### src/rtl/vidtiming_if.sv
// ---------------------------------------------------------------------------
// vidtiming_if
//   Bundle between the raster timing generator and its consumers
//   (vidctrl drives the requests; tilegen, sprite and mixer stages read timing).
//   There is no valid/ready handshake: every timing signal is valid on every
//   clk, and the two requests are plain levels sampled on every clk.
//
//   Signals
//     flip_ena   consumer -> timing  screen flip request
//     nmi_ena    consumer -> timing  vblank NMI enable / clear
//     htiming    timing -> consumer  horizontal count [9:0]
//     vtiming    timing -> consumer  raw vertical count [8:0]
//     vtiming_f  timing -> consumer  flip-adjusted vertical count [7:0]
//     flip_out   timing -> consumer  frame-latched flip
//     hblank, vblank, cmpblk         blanking decodes
//     hsync_n, vsync_n               active-low syncs
//     frame_stb                      one-clk pulse at vblank start
//     nmi_n                          active-low CPU NMI
//
//   Modports
//     master  the timing generator
//     slave   the consumer / controller side
// ---------------------------------------------------------------------------
interface vidtiming_if;
    logic       flip_ena;
    logic       nmi_ena;
    logic [9:0] htiming;
    logic [8:0] vtiming;
    logic [7:0] vtiming_f;
    logic       flip_out;
    logic       hblank;
    logic       vblank;
    logic       cmpblk;
    logic       hsync_n;
    logic       vsync_n;
    logic       frame_stb;
    logic       nmi_n;

    modport master (
        input  flip_ena, nmi_ena,
        output htiming, vtiming, vtiming_f, flip_out, hblank, vblank,
               cmpblk, hsync_n, vsync_n, frame_stb, nmi_n
    );

    modport slave (
        output flip_ena, nmi_ena,
        input  htiming, vtiming, vtiming_f, flip_out, hblank, vblank,
               cmpblk, hsync_n, vsync_n, frame_stb, nmi_n
    );
endinterface

### src/rtl/vidtiming.sv
// ---------------------------------------------------------------------------
// vidtiming
//   Raster timing generator on the 2x pixel clock. Produces the horizontal
//   and vertical counts, the flip-adjusted vertical count, blanking, syncs,
//   a frame strobe at vblank start and (optionally) the CPU vblank NMI.
//
//   Every output is registered from the *next* counter values, so all
//   decodes change on the same clk as htiming/vtiming (zero skew).
//
//   Ports
//     clk   in   2x pixel clock
//     rst   in   asynchronous reset, active high
//     vt    vidtiming_if.master (see rtl/vidtiming_if.sv)
//
//   Build option
//     VIDTIMING_NMI_EN  when defined, nmi_n is driven from frame_stb and
//                       nmi_ena; otherwise nmi_n is held 1 and nmi_ena is
//                       ignored.
//
//   H_ACTIVE is the first horizontal blank clock; with the default 512 this
//   is exactly htiming[9].
// ---------------------------------------------------------------------------
module vidtiming #(
    parameter int H_TOTAL  = 768,
    parameter int H_ACTIVE = 512,
    parameter int HS_START = 'h240,
    parameter int HS_LEN   = 64,
    parameter int V_TOTAL  = 264,
    parameter int VA_START = 16,
    parameter int VA_END   = 240,
    parameter int VS_START = 248,
    parameter int VS_LEN   = 8
) (
    input  logic           clk,
    input  logic           rst,
    vidtiming_if.master    vt
);

    // Elaboration-time sanity on the compare values.
    if (HS_START + HS_LEN > H_TOTAL) begin : g_bad_hsync
        $error("vidtiming: HS_START+HS_LEN exceeds H_TOTAL");
    end
    if (VS_START + VS_LEN > V_TOTAL) begin : g_bad_vsync
        $error("vidtiming: VS_START+VS_LEN exceeds V_TOTAL");
    end
    if (H_ACTIVE > H_TOTAL || VA_END > V_TOTAL || VA_START > VA_END) begin : g_bad_active
        $error("vidtiming: active window outside the raster");
    end

    localparam logic [9:0] H_LAST   = 10'(H_TOTAL - 1);
    localparam logic [9:0] H_ACT    = 10'(H_ACTIVE);
    localparam logic [9:0] HS_BEG   = 10'(HS_START);
    localparam logic [9:0] HS_END   = 10'(HS_START + HS_LEN);
    localparam logic [8:0] V_LAST   = 9'(V_TOTAL - 1);
    localparam logic [8:0] VA_BEG   = 9'(VA_START);
    localparam logic [8:0] VA_STOP  = 9'(VA_END);
    localparam logic [8:0] VS_BEG   = 9'(VS_START);
    localparam logic [8:0] VS_END   = 9'(VS_START + VS_LEN);

    // State registers
    logic [9:0] h_q;
    logic [8:0] v_q;
    logic [7:0] vf_q;
    logic       flip_q;
    logic       hblank_q;
    logic       vblank_q;
    logic       cmpblk_q;
    logic       hsync_n_q;
    logic       vsync_n_q;
    logic       stb_q;
    logic       nmi_n_q;

    // Next-state values
    logic [9:0] h_d;
    logic [8:0] v_d;
    logic       flip_d;
    logic       h_wrap;
    logic       f_wrap;
    logic       hblank_d;
    logic       vblank_d;
    logic       hsync_d;
    logic       vsync_d;
    logic       stb_d;

    always_comb begin
        h_wrap   = (h_q == H_LAST);
        f_wrap   = h_wrap && (v_q == V_LAST);
        h_d      = h_wrap ? 10'd0 : h_q + 10'd1;
        v_d      = v_q;
        if (h_wrap) begin
            v_d = (v_q == V_LAST) ? 9'd0 : v_q + 9'd1;
        end
        // Flip is only picked up on the wrap to (0,0), so a frame is never
        // drawn half flipped.
        flip_d   = f_wrap ? vt.flip_ena : flip_q;
        hblank_d = (h_d >= H_ACT);
        vblank_d = (v_d < VA_BEG) || (v_d >= VA_STOP);
        hsync_d  = (h_d >= HS_BEG) && (h_d < HS_END);
        vsync_d  = (v_d >= VS_BEG) && (v_d < VS_END);
        // Only a line change can enter VA_END, which makes this a
        // single-clk pulse at htiming=0.
        stb_d    = h_wrap && (v_d == VA_STOP);
    end

    always_ff @(posedge clk or posedge rst) begin
        if (rst) begin
            h_q       <= 10'd0;
            v_q       <= 9'd0;
            vf_q      <= 8'd0;
            flip_q    <= 1'b0;
            hblank_q  <= 1'b0;
            vblank_q  <= 1'b1;
            cmpblk_q  <= 1'b1;
            hsync_n_q <= 1'b1;
            vsync_n_q <= 1'b1;
            stb_q     <= 1'b0;
        end else begin
            h_q       <= h_d;
            v_q       <= v_d;
            vf_q      <= v_d[7:0] ^ {8{flip_d}};
            flip_q    <= flip_d;
            hblank_q  <= hblank_d;
            vblank_q  <= vblank_d;
            cmpblk_q  <= hblank_d | vblank_d;
            hsync_n_q <= ~hsync_d;
            vsync_n_q <= ~vsync_d;
            stb_q     <= stb_d;
        end
    end

`ifdef VIDTIMING_NMI_EN
    // Clear has priority: nmi_ena low forces nmi_n high even on the strobe
    // clk. A late enable waits for the next strobe.
    always_ff @(posedge clk or posedge rst) begin
        if (rst) begin
            nmi_n_q <= 1'b1;
        end else if (!vt.nmi_ena) begin
            nmi_n_q <= 1'b1;
        end else if (stb_d) begin
            nmi_n_q <= 1'b0;
        end
    end
`else
    logic nmi_ena_unused;
    assign nmi_ena_unused = vt.nmi_ena;

    always_ff @(posedge clk or posedge rst) begin
        if (rst) begin
            nmi_n_q <= 1'b1;
        end else begin
            nmi_n_q <= 1'b1;
        end
    end
`endif

    assign vt.htiming   = h_q;
    assign vt.vtiming   = v_q;
    assign vt.vtiming_f = vf_q;
    assign vt.flip_out  = flip_q;
    assign vt.hblank    = hblank_q;
    assign vt.vblank    = vblank_q;
    assign vt.cmpblk    = cmpblk_q;
    assign vt.hsync_n   = hsync_n_q;
    assign vt.vsync_n   = vsync_n_q;
    assign vt.frame_stb = stb_q;
    assign vt.nmi_n     = nmi_n_q;

endmodule

### src/flat_wrapper.sv
// flat-port wrapper written by rule: the top's interface ports become plain ports
module vidtiming_flat 
#(
    parameter int H_TOTAL  = 768,
    parameter int H_ACTIVE = 512,
    parameter int HS_START = 'h240,
    parameter int HS_LEN   = 64,
    parameter int V_TOTAL  = 264,
    parameter int VA_START = 16,
    parameter int VA_END   = 240,
    parameter int VS_START = 248,
    parameter int VS_LEN   = 8
)
  (clk, rst, vt_flip_ena, vt_nmi_ena, vt_htiming, vt_vtiming, vt_vtiming_f, vt_flip_out, vt_hblank, vt_vblank, vt_cmpblk, vt_hsync_n, vt_vsync_n, vt_frame_stb, vt_nmi_n);
  vidtiming_if vt_i ();
  input  logic clk;
  input  logic rst;
  input wire logic [$bits(vt_i.flip_ena)-1:0] vt_flip_ena;
  input wire logic [$bits(vt_i.nmi_ena)-1:0] vt_nmi_ena;
  output wire logic [$bits(vt_i.htiming)-1:0] vt_htiming;
  output wire logic [$bits(vt_i.vtiming)-1:0] vt_vtiming;
  output wire logic [$bits(vt_i.vtiming_f)-1:0] vt_vtiming_f;
  output wire logic [$bits(vt_i.flip_out)-1:0] vt_flip_out;
  output wire logic [$bits(vt_i.hblank)-1:0] vt_hblank;
  output wire logic [$bits(vt_i.vblank)-1:0] vt_vblank;
  output wire logic [$bits(vt_i.cmpblk)-1:0] vt_cmpblk;
  output wire logic [$bits(vt_i.hsync_n)-1:0] vt_hsync_n;
  output wire logic [$bits(vt_i.vsync_n)-1:0] vt_vsync_n;
  output wire logic [$bits(vt_i.frame_stb)-1:0] vt_frame_stb;
  output wire logic [$bits(vt_i.nmi_n)-1:0] vt_nmi_n;
  assign vt_i.flip_ena = vt_flip_ena;
  assign vt_i.nmi_ena = vt_nmi_ena;
  assign vt_htiming = vt_i.htiming;
  assign vt_vtiming = vt_i.vtiming;
  assign vt_vtiming_f = vt_i.vtiming_f;
  assign vt_flip_out = vt_i.flip_out;
  assign vt_hblank = vt_i.hblank;
  assign vt_vblank = vt_i.vblank;
  assign vt_cmpblk = vt_i.cmpblk;
  assign vt_hsync_n = vt_i.hsync_n;
  assign vt_vsync_n = vt_i.vsync_n;
  assign vt_frame_stb = vt_i.frame_stb;
  assign vt_nmi_n = vt_i.nmi_n;
  vidtiming #(.H_TOTAL(H_TOTAL), .H_ACTIVE(H_ACTIVE), .HS_START(HS_START), .HS_LEN(HS_LEN), .V_TOTAL(V_TOTAL), .VA_START(VA_START), .VA_END(VA_END), .VS_START(VS_START), .VS_LEN(VS_LEN)) u_core (.clk(clk), .rst(rst), .vt(vt_i));
endmodule
### config.mk
export PLATFORM = ihp-sg13g2
export DESIGN_NAME = vidtiming_flat
export DESIGN_NICKNAME = d
export VERILOG_FILES = /design/src/rtl/vidtiming_if.sv /design/src/rtl/vidtiming.sv /design/src/flat_wrapper.sv
export SDC_FILE = /design/constraint.sdc
export NUM_CORES = 1
export LEC_CHECK = 0
export ABC_CLOCK_PERIOD_IN_PS = 1730
export CORE_MARGIN = 20
export CORE_UTILIZATION = 60
export DETAILED_ROUTE_END_ITERATION = 8
export DONT_BUFFER_PORTS = 1
export HOLD_SLACK_MARGIN = 0.12
export MAX_ROUTING_LAYER = Metal4
export PLACE_DENSITY = 0.78
export RECOVER_POWER = 100
export SYNTH_ARGS = -nofsm -noshare
export SYNTH_HDL_FRONTEND = slang
export SYNTH_SLANG_ARGS = --single-unit
### constraint.sdc
create_clock -name clk -period 1.73 [get_ports clk]
set_input_delay 0 -clock clk [delete_from_list [all_inputs] [get_ports clk]]
set_output_delay 0 -clock clk [all_outputs]
set_load 0.02 [all_outputs]
Yosys cells after proc, flatten, opt, wreduce, memory -nomap -nowiden
Cells that the tools add are included.
{"block": "totals", "ff_bits": 34}
{"block": "op_classes", "eq_ne": 3, "n_reduce_logical": 5, "bitwise": 4, "order_cmp": 7, "n_mux": 4, "add_sub_neg": 2}
{"cell": "$ge 10x10->1 const B", "count": 2}
{"cell": "$ge 9x8->1 const B", "count": 2}
{"cell": "$mux 9", "count": 2}
{"cell": "$add 10x1->10 const B", "count": 1}
{"cell": "$eq 10x10->1 const B", "count": 1}
{"cell": "$lt 10x10->1 const B", "count": 1}
{"cell": "$mux 10", "count": 1}
{"cell": "$add 9x1->9 const B", "count": 1}
{"cell": "$eq 9x8->1 const B", "count": 1}
{"cell": "$eq 9x9->1 const B", "count": 1}
{"cell": "$lt 9x5->1 const B", "count": 1}
{"cell": "$lt 9x9->1 const B", "count": 1}
{"cell": "$xor 8x8->8", "count": 1}
{"cell": "$logic_and 1x1->1", "count": 4}
{"cell": "$not 1->1", "count": 2}
{"cell": "$logic_or 1x1->1", "count": 1}
{"cell": "$mux 1", "count": 1}
{"cell": "$or 1x1->1", "count": 1}

Longest topological paths before layout
Gate-level depths: netlist (run 1).
{"block": "logic_depth", "word_depth": 6, "ltp_mapped": 8, "ltp_nobuf": 6}

Worst setup path after synthesis (run 1)
Ideal clock, no wire load.
{"block": "synth_path", "path_type": "register to register", "start": "register u_core.h_q[0] (netlist: u_core.vt.htiming[0])", "end": "register u_core.vf_q[7] (netlist: u_core.vt.vtiming_f[7])", "arrival_ns": 1.338, "path_buffers": 2, "slack_ns": 0.268, "setup_ns": 0.124, "path_stages_with_launch": 9, "synth_period_minus_slack_ns": 1.462, "t_required_ns": 1.606, "cell_sequence": "dfrbpq_1 > and4_1 > and4_1 > and4_1 > buf_2 > nand2_1 > mux2_1 > buf_4 > xor2_1"}
{"block": "synth_between", "elab_chain_cells": 4, "elab_cells_between_ends": 5, "cone_classes": "eq/ne: 1; mux: 2; bitwise: 1; reduce/logical: 1"}
{"item": "from (decl)", "line": "vidtiming.sv:61", "source": "logic [9:0] h_q;"}
{"item": "from (signal assigned)", "line": "vidtiming.sv:107", "source": "h_q <= 10'd0;"}
{"item": "from (signal assigned)", "line": "vidtiming.sv:118", "source": "h_q <= h_d;"}
{"item": "$eq 10x10->1", "line": "vidtiming.sv:86", "source": "h_wrap = (h_q == H_LAST);"}
{"item": "$logic_and 1x1->1", "line": "vidtiming.sv:87", "source": "f_wrap = h_wrap && (v_q == V_LAST);"}
{"item": "$mux 1", "line": "vidtiming.sv:95", "source": "flip_d = f_wrap ? vt.flip_ena : flip_q;"}
{"item": "named net u_core.flip_d", "line": "vidtiming.sv:76", "source": "logic flip_d;"}
{"item": "$xor 8x8->8", "line": "vidtiming.sv:120", "source": "vf_q <= v_d[7:0] ^ {8{flip_d}};"}
{"item": "to (signal assigned)", "line": "vidtiming.sv:120"}
{"item": "to (decl)", "line": "vidtiming.sv:63", "source": "logic [7:0] vf_q;"}
The timed path passes the listed nets, and every way through them passes these cells.

Worst setup path in the final report (run 1)
{"block": "layout_path", "start": "register u_core.h_q[3] (netlist: u_core.vt.htiming[3])", "end": "register u_core.vf_q[5] (netlist: u_core.vt.vtiming_f[5])"}
{"block": "layout_between", "elab_chain_cells": 4, "elab_cells_between_ends": 5, "cone_classes": "eq/ne: 1; mux: 2; bitwise: 1; reduce/logical: 1"}
{"item": "$eq 10x10->1 (*)", "line": "vidtiming.sv:86"}
{"item": "$logic_and 1x1->1", "line": "vidtiming.sv:87"}
{"item": "$mux 1", "line": "vidtiming.sv:95"}
{"item": "$xor 8x8->8 (*)", "line": "vidtiming.sv:120"}
Mark *: on every way between the ends. The rest lies on a longest branch, timed or not.

==> key figures, run 1 <==
Setup path
  • Critical path endpoint category: register
  • Critical path's largest stage delay: 280 ps
  • Crit-path slowest cell: dfrbpq_1
  • Critical path fanouts, max: 8
  • Critical path origin: u_core.vt.htiming[3]
  • Worst endpoint data arrival time: 1620 ps
  • Startpoint types: register
  • Sequence of cells on the critical path: and4_1 -> and4_1 -> and4_1 -> nand2_1 -> mux2_2 -> xor2_1
  • Kind of critical path: reg2reg
  • Critical path's most frequent cell: and4_1
  • Worst r2r src: u_core.vt.htiming[3]
  • Worst EP required: 1830 ps
  • R2R cell count: 6

Timing
  • Setup TNS: 0 ps
  • RSZ-0062 raised after global routing: false
  • Final worst slack: 213 ps
  • Worst slew margin: 0.873
  • Fin crit period: 1520 ps
  • F_max: 659 MHz
  • Final hold vios: 0
  • Total count of max-transition violations in the final report: 0
  • Worst-Margin Slew: 318 ps
  • Period utilization: 0.877
  • Final Skew: 9.96 ps
  • Pins over their fanout limit: 0
  • Setup Viol. Count Final: 0

Power and ir drop
  • Share of total power in combinational logic: 0.020
  • Part of the power in registers: 0.766
  • Switching part of the total: 0.148
  • Max rail drop VDD: 4500 uV
  • Internal power: 1140 uW
  • PwrDens: 458 nW/um2
  • Clk pwr share: 0.213
  • Leakage: 0.0992 uW
  • Total chip power: 1340 uW
  • Sw Pwr: 199 uW

Floorplanning
  • I/O pin count: 39
  • Core area: 4290 um2
  • Die Y: 107 um
  • Starting density of the core: 0.631
  • Full die area: 11500 um2
  • Chip Width: 107 um
  • Row count: 17
  • Tap Count: 0

Route
  • DRT Wirelength: 4150 um
  • DR vias/cell: 6.06
  • Drt wl/cell: 25.0 um
  • Vias post-DR: 1006
  • # DRC: 0
  • Post-DRT Antenna Nets: 0
  • Initial drt markers: 74
  • DRT Pass-1 Iters: 4

Clocking
  • CTS Buf Count: 9
  • Clock slew seen by the registers of the worst setup and hold paths: 60 ps
  • Clk root buf: buf_2
  • Worst-Skew Late Latency: 230 ps
  • TritonCTS clock tree: done
  • # clock sinks: 33
  • Htree depth: 3
  • CTS max path bufs: 2

Yosys
  • Area leader, netlist: dfrbpq_1
  • Share of the synthesized area in the top cell type: 0.598
  • Mean Syn Cell Area: 19.7 um2
  • Post-Syn Area: 2710 um2
  • Syn Nets: 141
  • Mux cell area share after synthesis: 0.0134
  • Largest cells by area after synthesis: dfrbpq_1 (60%), xnor2_1 (7.5%), xor2_1 (4.8%), nand2_1 (3.0%), inv_1 (2.2%)
  • Simple-gate area share of the yosys netlist: 0.173
  • XOR/XNOR Fraction of Synth Area: 0.123
  • Mapped Cells: 137
  • Count of different cell masters after synthesis: 29
  • Largest family of logic cells by synthesized area: simple AND/OR/NAND/NOR gates
  • Ys Warns: 1
  • Post-synthesis compound-gate area fraction: 0.0510
  • Register bit total from synthesis: 33
  • Sequential element share of the synthesized area: 0.598

Status
  • Status: finished, final reports clean

Cells and area
  • Share of layout cells above drive strength 1: 0.0723
  • Ant diodes: 0
  • Final Util: 0.683
  • Net count reported at finish: 165
  • Area Overhead vs Synth: 8.32%

GRT
  • Congestion Overflow GR: 0
  • Number of global-route vias before repair: 1011
  • Initial antenna violation count: 0
  • First-pass GRT wire length: 6580 um
  • Global Route Metal2 Usage: 0.137
  • Metal3 global-route usage: 0.0869
  • Overall Global Routing Usage: 0.0759
  • Gr busiest metal: Metal2
  • Metal4 usage: 0
  • Largest net degree at the start of global routing: 9

Place
  • Worst slack at placement: 141 ps
  • DP HPWL: 3260 um
  • PortBufs: 0
  • GPL Wtd Cong: 0.631

Run
  • Max-Cap Viols: 0

Worst hold path
  • Hold path depth: 1
  • Hold Startpoint: u_core.vt.htiming[5]
  • Worst min path class: reg2reg
kinds of logic (layout without fill, tap and decap cells):
| logic type | count (synthesis) | count (layout) |
|---|---|---|
| XOR/XNOR | 23 | 23 |
| other | 1 | 1 |
| AO/OA/AOI/OAI | 13 | 13 |
| multiplexers | 2 | 2 |
| buffers and inverters | 16 | 45 |
| flip-flops | 33 | 33 |
| AND/OR/NAND/NOR | 49 | 49 |
layout make-up:
type | instances | area, um2
Clock buffer | 9 | 81.6
Clock inverter | 7 | 38.1
Fill cell | 195 | 1360
Inverter | 11 | 59.9
Multi-Input combinational cell | 87 | 978
Sequential cell | 33 | 1620
Tie cell | 1 | 7.26
Timing Repair Buffer | 18 | 149
routing by layer:
layer	routed length, um	vias to the layer above
Metal2	2270	458
Metal5	0	-
Metal3	1840	10
Metal1	-	538
Metal4	40	0
path summary, 6_finish.rpt:
kind / end / slack, ps
worst max register to register: u_core.vt.vtiming_f[5] / 210
max in group asynchronous: u_core.vt.vtiming_f[3] / 810
worst min register to register: u_core.vt.htiming[5] / 330
min in group asynchronous: u_core.vt.flip_out / 380
worst min-delay path: u_core.vt.htiming[5] / 330
worst max-delay path: u_core.vt.vtiming_f[5] / 210
placed cells by master (no fill, tap or decap), types with 3 or more instances in the layout:
| master | n |
|---|---|
| and4_1 | 3 |
| buf_1 | 16 |
| buf_2 | 9 |
| dfrbpq_1 | 33 |
| inv_1 | 18 |
| nand2_1 | 11 |
| nand3_1 | 5 |
| nand4_1 | 5 |
| nor2_1 | 7 |
| nor3_1 | 5 |
| o21ai_1 | 6 |
| xnor2_1 | 14 |
| xor2_1 | 9 |
power groups by stage:
stage               clock [uW]  sequential (uW)  combinational, uW
floorplan                    0             1040               20.1
global placement             0             1050               23.2
detailed placement           0             1050               24.3
CTS                        295             1030               27.4
global route               328             1030               30.6
finish                     287             1030               27.2
Yosys cell counts:
cell and count:
a22oi_1 1, xnor2_1 14, nor4_1 2, buf_2 1, buf_4 1, nor4_2 1
a21oi_1 2, inv_1 11, or3_1 1, and2_1 2, mux2_1 2, nor2_1 7
dfrbpq_1 33, nand2b_1 2, nand2_1 11, a21o_1 2, tiehi 1, xor2_1 9
o21ai_1 6, and3_2 1, and4_1 3, a221oi_1 2, or4_1 1, or2_2 1
nand3_1 5, buf_1 3, nor3_1 5, or2_1 2, nand4_1 5
stage by stage:
step,hold slack (ps),area (um2),cells
floorplan,145,2710,137
global placement,159,2780,148
detailed placement,171,2780,148
CTS,329,2930,166
global route,349,2930,166
finish,326,2930,166
repair_timing:
item	4_1_cts	5_1_grt
resized for setup	0	1
endpoints found under the hold margin	13	0
hold buffers	2	0
setup buffers	0	0
setup endpoints to repair	0	2
state kept, by name, summed over array words and instances, names as in the netlist:
signal               count
u_core.vt.cmpblk         1
u_core.vt.flip_out       1
u_core.vt.frame_stb      1
u_core.vt.hsync_n        1
u_core.vt.htiming       10
u_core.vt.vblank         1
u_core.vt.vsync_n        1
u_core.vt.vtiming        9
u_core.vt.vtiming_f      8
worst max-delay path, delay by kind of cell, from the launching register on:
kind,cells,cell delay [ps]
muxes,1,210
xor gates and xnor gates,1,120
and+or+nand+nor,4,790
DFF,1,280
Note: power is estimated with default switching activity, not from simulation.
==> run 2, diff against run 1 <==
--- a/config.mk
+++ b/config.mk
@@ -10,10 +10,12 @@
 export CORE_UTILIZATION = 60
 export DETAILED_ROUTE_END_ITERATION = 8
 export DONT_BUFFER_PORTS = 1
+export GPL_ROUTABILITY_DRIVEN = 0
 export HOLD_SLACK_MARGIN = 0.12
 export MAX_ROUTING_LAYER = Metal4
-export PLACE_DENSITY = 0.78
+export PLACE_DENSITY = 0.87
 export RECOVER_POWER = 100
+export SLEW_MARGIN = 15
 export SYNTH_ARGS = -nofsm -noshare
 export SYNTH_HDL_FRONTEND = slang
 export SYNTH_SLANG_ARGS = --single-unit
==> run 2 against run 1 <==
Against the previous run: global-route usage grew 0.065 points; hold slack better by 27 ps; clock-buffer cell count is the same.
==> key figures, run 2 (same netlist as run 1, synthesis figures left out) <==
Status
  • Status: finished, final reports clean (unchanged)

GRT
  • Overall Global Routing Usage: 0.0765 (was 0.0759)
  • Largest net degree at the start of global routing: 9 (unchanged)
  • Initial antenna violation count: 0 (unchanged)
  • Number of global-route vias before repair: 1011 (unchanged)
  • First-pass GRT wire length: 6520 um (was 6580 um)
  • Congestion Overflow GR: 0 (unchanged)

Cells and area
  • Max FFs per register: 10 (unchanged)
  • Area Overhead vs Synth: 7.65% (was 8.32%)
  • Ant diodes: 0 (unchanged)
  • Share of layout cells above drive strength 1: 0.0610 (was 0.0723)
  • Layout Cells excl Fill: 164 (was 166)
  • Most frequent cells in the layout: dfrbpq_1 (33), inv_1 (18), xnor2_1 (14), buf_1 (14), nand2_1 (11) (was dfrbpq_1 (33), inv_1 (18), buf_1 (16))
  • FILL cells: 189 (was 195)
  • Net count reported at finish: 163 (was 165)
  • Commonest non-fill, non-tap cell in the layout: dfrbpq_1 (unchanged)
  • Final Util: 0.679 (was 0.683)

Route
  • DRT Wirelength: 4120 um (was 4150 um)
  • Vias post-DR: 1003 (was 1006)
  • Initial drt markers: 39 (was 74)
  • DRT Pass-1 Iters: 4 (unchanged)
  • DR vias/cell: 6.12 (was 6.06)
  • Post-DRT Antenna Nets: 0 (unchanged)
  • Drt wl/cell: 25.1 um (was 25.0 um)
  • # DRC: 0 (unchanged)

Timing
  • RSZ-0062 raised after global routing: false (unchanged)
  • F_max: 648 MHz (was 659 MHz)
  • Setup Viol. Count Final: 0 (unchanged)
  • Total count of max-transition violations in the final report: 0 (unchanged)
  • Final hold vios: 0 (unchanged)
  • WHS: 352 ps (was 326 ps)
  • Setup TNS: 0 ps (unchanged)
  • Pins over their fanout limit: 0 (unchanged)
  • Worst slew margin: 0.856 (was 0.873)
  • Final Skew: 8.51 ps (was 9.96 ps)
  • Final worst slack: 186 ps (was 213 ps)
  • Fin crit period: 1540 ps (was 1520 ps)
  • Period utilization: 0.893 (was 0.877)
  • Worst-Margin Slew: 361 ps (was 318 ps)

Power and ir drop
  • Leakage: 0.102 uW (was 0.0992 uW)
  • PwrDens: 460 nW/um2 (was 458 nW/um2)
  • Clk pwr share: 0.210 (was 0.213)
  • Switching part of the total: 0.145 (was 0.148)
  • Sw Pwr: 194 uW (was 199 uW)
  • Max rail drop VDD: 2060 uV (was 4500 uV)
  • Internal power: 1150 uW (was 1140 uW)
  • Share of total power in combinational logic: 0.021 (was 0.020)
  • Part of the power in registers: 0.769 (was 0.766)

Setup path
  • Critical path's largest stage delay: 290 ps (was 280 ps)
  • Critical path's most frequent cell: nand4_1 (was and4_1)
  • Worst EP required: 1830 ps (about the same)
  • Critical path endpoint category: register (unchanged)
  • Critical path fanouts, max: 5 (was 8)
  • Reg2Reg Setup Slack: 190 ps (was 210 ps)
  • Critical path origin: u_core.vt.htiming[5] (was u_core.vt.htiming[3])
  • Crit-path slowest cell: dfrbpq_1 (unchanged)
  • Startpoint types: register (unchanged)
  • Sequence of cells on the critical path: nand4_1 -> nor4_2 -> and3_1 -> nand4_1 -> xnor2_1 -> xor2_1 (was and4_1 -> and4_1 -> and4_1 -> nand2_1 -> mux2_2 -> xor2_1)
  • Worst r2r src: u_core.vt.htiming[5] (was u_core.vt.htiming[3])
  • Kind of critical path: reg2reg (unchanged)
  • Worst endpoint data arrival time: 1650 ps (was 1620 ps)

Run
  • Max-Cap Viols: 0 (unchanged)

Clocking
  • Hold bufs inserted after CTS: 2 (unchanged)
  • Clk root buf: buf_2 (unchanged)
  • Worst-Skew Late Latency: 230 ps (about the same)
  • CTS resizes: 0 (unchanged)
  • # clock sinks: 33 (unchanged)
  • TritonCTS clock tree: done (unchanged)
  • Post-CTS setup buffer count: 0 (unchanged)
  • CTS Buf Count: 9 (unchanged)
  • Clock slew seen by the registers of the worst setup and hold paths: 60 ps (about the same)
  • CTS max path bufs: 2 (unchanged)
  • Htree depth: 3 (unchanged)

Place
  • Placed Cells: 146 (was 148)
  • Worst slack at placement: 205 ps (was 141 ps)
  • DP HPWL: 3280 um (was 3260 um)
  • PortBufs: 0 (unchanged)

Floorplanning
  • Row count: 17 (unchanged)
  • Core area: 4290 um2 (unchanged)
  • Tap Count: 0 (unchanged)
  • I/O pin count: 39 (unchanged)
  • Die Y: 107 um (unchanged)
  • Starting density of the core: 0.631 (unchanged)
  • Full die area: 11500 um2 (unchanged)
  • Chip Width: 107 um (unchanged)

Worst hold path
  • Worst min path class: in2reg (was reg2reg)
  • Hold Startpoint: vt_flip_ena (was u_core.vt.htiming[5])
## run 2: worst paths after layout
| kind | endpoint | cells past startpoint |
|---|---|---|
| max | u_core.vt.vtiming_f[7] | 6 |
| min | u_core.vt.vtiming_f[3] | 3 |
| max reg2reg | u_core.vt.vtiming_f[7] | 6 |
| min reg2reg | u_core.vt.htiming[5] | 1 |
| max in group asynchronous | u_core.vt.hsync_n | 4 |
| min in group asynchronous | u_core.vt.vtiming[4] | 2 |
## run 2: stage by stage
step           total power [uW]  area [um2]
6_report                   1340        2910
5_1_grt                    1380        2910
4_1_cts                    1350        2910
3_5_place_dp               1070        2760
3_3_place_gp               1070        2760
2_1_floorplan              1060        2710
## run 2: metal layers
| metal | part of all wire | wire length, um | track usage | up-vias |
|---|---|---|---|---|
| Metal5 | 0 | 0 | - | - |
| Metal1 | - | - | - | 534 |
| Metal4 | 0.021 | 85 | 0.000435 | 0 |
| Metal3 | 0.41 | 1690 | 0.0820 | 24 |
| Metal2 | 0.57 | 2350 | 0.145 | 445 |
## run 2: critical path: cells and delay by family (launching register included)
family / cells / cell delay, ps
AND/OR/NAND/NOR: 4 / 870
XOR/XNOR: 2 / 270
flip-flops: 1 / 290
## run 2: final cells by class
class | count | area (um2) | area share
multi-input combinational | 87 | 974 | 0.335
clock buffer | 9 | 81.6 | 0.0280
tie | 1 | 7.26 | 0.00249
inverter | 11 | 59.9 | 0.0206
clock inverter | 7 | 38.1 | 0.0131
sequential | 33 | 1620 | 0.555
timing repair buffer | 16 | 134 | 0.0461
## run 2: power by group through the flow
stage / logic (uW) / clock network [uW] / registers (uW)
after floorplan: 20.1 / 0 / 1040
after global routing: 31.1 / 324 / 1030
final: 28.2 / 281 / 1030
after CTS: 28.1 / 289 / 1030
after detailed placement: 24.9 / 0 / 1050
after global placement: 23.5 / 0 / 1050
==> run 3, diff against run 2 <==
--- a/config.mk
+++ b/config.mk
@@ -5,15 +5,16 @@
 export SDC_FILE = /design/constraint.sdc
 export NUM_CORES = 1
 export LEC_CHECK = 0
+export ABC_AREA = 1
 export ABC_CLOCK_PERIOD_IN_PS = 1730
 export CORE_MARGIN = 20
-export CORE_UTILIZATION = 60
+export CORE_UTILIZATION = 59
 export DETAILED_ROUTE_END_ITERATION = 8
 export DONT_BUFFER_PORTS = 1
 export GPL_ROUTABILITY_DRIVEN = 0
 export HOLD_SLACK_MARGIN = 0.12
 export MAX_ROUTING_LAYER = Metal4
-export PLACE_DENSITY = 0.87
+export PLACE_DENSITY = 0.86
 export RECOVER_POWER = 100
 export SLEW_MARGIN = 15
 export SYNTH_ARGS = -nofsm -noshare
==> run 3 against run 2 <==
Against the previous run: sequential share of layout area increased by 0.44 points; critical endpoint is now u_core.vt.cmpblk; final area down 0.56%; global-route usage decreased by 0.34 points; sequential power about the same; cell count is 4.3% higher; area after synthesis is 6.0% lower; register-to-register slack got worse by 180 ps; fmax is 10% lower; wire length up 1.0%; highest routed layer unchanged.
==> key figures, run 3 <==
Status
  • Status: finished, final reports clean (unchanged)

Place
  • DP HPWL: 3100 um (was 3280 um)
  • Worst slack at placement: -22.1 ps (was 205 ps)
  • PortBufs: 0 (unchanged)
  • Placed Cells: 146 (unchanged)

Power and ir drop
  • Total chip power: 1350 uW (was 1340 uW)
  • Switching part of the total: 0.149 (was 0.145)
  • Part of the power in registers: 0.764 (was 0.769)
  • PwrDens: 465 nW/um2 (was 460 nW/um2)
  • Internal power: 1150 uW (about the same)
  • Max rail drop VDD: 2510 uV (was 2060 uV)
  • Sw Pwr: 200 uW (was 194 uW)
  • Clk pwr share: 0.215 (was 0.210)
  • Share of total power in combinational logic: 0.020 (was 0.021)
  • Leakage: 0.0864 uW (was 0.102 uW)

Floorplanning
  • Chip Width: 106 um (was 107 um)
  • Starting density of the core: 0.644 (was 0.631)
  • Row count: 16 (was 17)
  • Full die area: 11200 um2 (was 11500 um2)
  • I/O pin count: 39 (unchanged)
  • Die Y: 106 um (was 107 um)
  • Core area: 3950 um2 (was 4290 um2)
  • Tap Count: 0 (unchanged)

Yosys
  • Syn Nets: 136 (was 141)
  • Sequential element share of the synthesized area: 0.636 (was 0.598)
  • Area leader, netlist: dfrbpq_1 (unchanged)
  • Most frequent cell after synthesis: dfrbpq_1 (unchanged)
  • Synth top cells by count: dfrbpq_1 (33), inv_1 (25), nand2_1 (15), xnor2_1 (9), nor2_1 (8) (was dfrbpq_1 (33), xnor2_1 (14), inv_1 (11), nand2_1 (11), xor2_1 (9))
  • Mapped Cells: 132 (was 137)
  • Synth Flop Type: dfrbpq_1 (unchanged)
  • Count of different cell masters after synthesis: 22 (was 29)
  • Largest cells by area after synthesis: dfrbpq_1 (64%), inv_1 (5.4%), xnor2_1 (5.1%), nand2_1 (4.3%), xor2_1 (4.0%) (was dfrbpq_1 (60%), xnor2_1 (7.5%), xor2_1 (4.8%), nand2_1 (3.0%), inv_1 (2.2%))
  • Post-Syn Area: 2540 um2 (was 2710 um2)
  • Register bit total from synthesis: 33 (unchanged)
  • Mean Syn Cell Area: 19.3 um2 (was 19.7 um2)
  • Share of the synthesized area in the top cell type: 0.636 (was 0.598)
  • Ys Warns: 1 (unchanged)

Clocking
  • CTS Buf Count: 9 (unchanged)
  • Worst-Skew Late Latency: 230 ps (about the same)
  • CTS max path bufs: 2 (unchanged)
  • # clock sinks: 33 (unchanged)
  • TritonCTS clock tree: done (unchanged)
  • Clk root buf: buf_2 (unchanged)
  • Htree depth: 3 (unchanged)
  • Clock slew seen by the registers of the worst setup and hold paths: 60 ps (about the same)

Cells and area
  • Net count reported at finish: 170 (was 163)
  • Commonest non-fill, non-tap cell in the layout: inv_1 (was dfrbpq_1)
  • Layout Cells excl Fill: 171 (was 164)
  • Max FFs per register: 10 (unchanged)
  • Share of layout cells above drive strength 1: 0.181 (was 0.0610)
  • Ant diodes: 0 (unchanged)
  • FILL cells: 151 (was 189)
  • Most frequent cells in the layout: inv_1 (32), dfrbpq_1 (31), buf_1 (21) (was dfrbpq_1 (33), inv_1 (18), xnor2_1 (14), buf_1 (14), nand2_1 (11))
  • Area Overhead vs Synth: 13.9% (was 7.65%)

Worst hold path
  • Worst min path class: reg2reg (was in2reg)
  • Hold Startpoint: u_core.vt.htiming[8] (was vt_flip_ena)
  • Hold path depth: 3 (unchanged)
  • Worst Hold End: u_core.vt.hsync_n (was u_core.vt.vtiming_f[3])

Route
  • Top Layer Used: Metal4 (unchanged)
  • Routed wl Metal3: 1620 um (was 1690 um)
  • DRT Pass-1 Iters: 4 (unchanged)
  • # DRC: 0 (unchanged)
  • DR vias/cell: 5.76 (was 6.12)
  • Drt wl/cell: 24.4 um (was 25.1 um)
  • Wl on Metal2: 2390 um (was 2350 um)
  • Metal4 routed WL: 153 um (was 85 um)
  • Initial drt markers: 74 (was 39)
  • Post-DRT Antenna Nets: 0 (unchanged)
  • DRT Wirelength: 4160 um (was 4120 um)
  • Vias post-DR: 985 (was 1003)

Timing
  • F_max: 581 MHz (was 648 MHz)
  • Pins over their fanout limit: 0 (unchanged)
  • Worst-Margin Slew: 208 ps (was 361 ps)
  • Final worst slack: 8.57 ps (was 186 ps)
  • Final hold vios: 0 (unchanged)
  • Worst slew margin: 0.917 (was 0.856)
  • Setup Viol. Count Final: 0 (unchanged)
  • Fin crit period: 1720 ps (was 1540 ps)
  • Total count of max-transition violations in the final report: 0 (unchanged)
  • Final Skew: 10.4 ps (was 8.51 ps)
  • Period utilization: 0.995 (was 0.893)
  • RSZ-0062 raised after global routing: true (was false)
  • WHS: 367 ps (was 352 ps)

Setup path
  • Worst EP required: 1840 ps (was 1830 ps)
  • Worst r2r src: u_core.vt.htiming[1] (was u_core.vt.htiming[5])
  • Critical path endpoint category: register (unchanged)
  • Kind of critical path: reg2reg (unchanged)
  • Critical path fanouts, max: 5 (unchanged)
  • Worst endpoint data arrival time: 1830 ps (was 1650 ps)
  • Reg2reg end: u_core.vt.cmpblk (was u_core.vt.vtiming_f[7])
  • R2R cell count: 12 (was 6)
  • Reg2Reg Setup Slack: 9 ps (was 190 ps)
  • Startpoint types: register (unchanged)

GRT
  • First-pass GRT wire length: 6060 um (was 6520 um)
  • Initial antenna violation count: 0 (unchanged)
  • Congestion Overflow GR: 0 (unchanged)
  • Largest net degree at the start of global routing: 9 (unchanged)
  • Overall Global Routing Usage: 0.0731 (was 0.0765)
  • Number of global-route vias before repair: 917 (was 1011)

Run
  • Max-Cap Viols: 0 (unchanged)
==> run 3: cell count changes in the layout (fill, tap and decap cells not counted), moves of 3 or more <==
cell and delta:
buf_1 +7, or2_1 -3, nor3_2 +5, nand2_2 +7, nor2b_1 +3, xnor2_1 -5
inv_1 +14, nor3_1 -5, o21ai_1 -4, and4_1 -3
==> run 3: cells by family after synthesis <==
group | share of synthesized area
compound gates | 0.0178
mux | 0.00714
xor+xnor | 0.0914
simple gates | 0.173
buf+inv | 0.0714
other cells | 0.00286
flops | 0.636
==> run 3: metal layers <==
layer,up-vias,GRT usage
Metal2,455,0.148
Metal1,504,-
Metal3,26,0.0721
Metal5,-,-
Metal4,0,0
==> run 3: worst max path at each step <==
| stage | from | end | cells past startpoint |
|---|---|---|---|
| final | u_core.vt.htiming[1] | u_core.vt.cmpblk | 12 |
| after detailed placement | u_core.vt.htiming[0] | u_core.vt.vtiming_f[2] | 10 |
| after global placement | u_core.vt.htiming[0] | u_core.vt.vtiming_f[2] | 10 |
| after CTS | u_core.vt.htiming[0] | u_core.vt.vtiming_f[1] | 11 |
| after floorplan | u_core.vt.htiming[0] | u_core.vt.vtiming_f[3] | 10 |
| after global routing | u_core.vt.htiming[1] | u_core.vt.cmpblk | 12 |
==> run 3: critical path, cell delays in order (launching register included) <==
cell and delay [ps]:
dfrbpq_2 200, nand2_2 70, nor3_2 110, nand4_1 170, nor3_2 170, nand4_1 120
buf_2 120, nor3_2 160, nand3_1 170, nand2b_2 60, nand3_1 130, nand2_2 90
nor3_2 40
==> run 3: what timing repair did <==
| item | in CTS | in global routing |
|---|---|---|
| pin swaps | 0 | 9 |
| setup endpoints to repair | 8 | 14 |
| hold buffers | 2 | 0 |
| resized for setup | 0 | 13 |
| endpoints found under the hold margin | 12 | 0 |
| setup buffers | 1 | 6 |
==> run 3: area by class of cell <==
class                   instances  area, um2  share of cell area
clock buffers                   9       81.6              0.0282
flip-flops and latches         33       1620               0.560
inverters                      26        143              0.0495
repair buffers                 26        241              0.0833
clock inverters                 7       38.1              0.0132
tie cells                       1       7.26             0.00251
multi-input cells              69        764               0.264
==> run 3: power by group through the flow <==
stage / Clock [uW] / Combinational (uW) / Sequential, uW
finish: 290 / 27.3 / 1030
global route: 337 / 29.8 / 1030
floorplan: 0 / 16.5 / 1040
CTS: 293 / 23.0 / 1030
global placement: 0 / 19.3 / 1050
detailed placement: 0 / 20.2 / 1040
==> run 3: through the flow <==
stage	utilization	instance area [um2]	setup TNS [ps]
floorplan	-	2540	0
global placement	0.665	2630	0
detailed placement	0.665	2630	-88.5
CTS	0.706	2790	0
global route	0.733	2900	-748
finish	0.733	2900	0
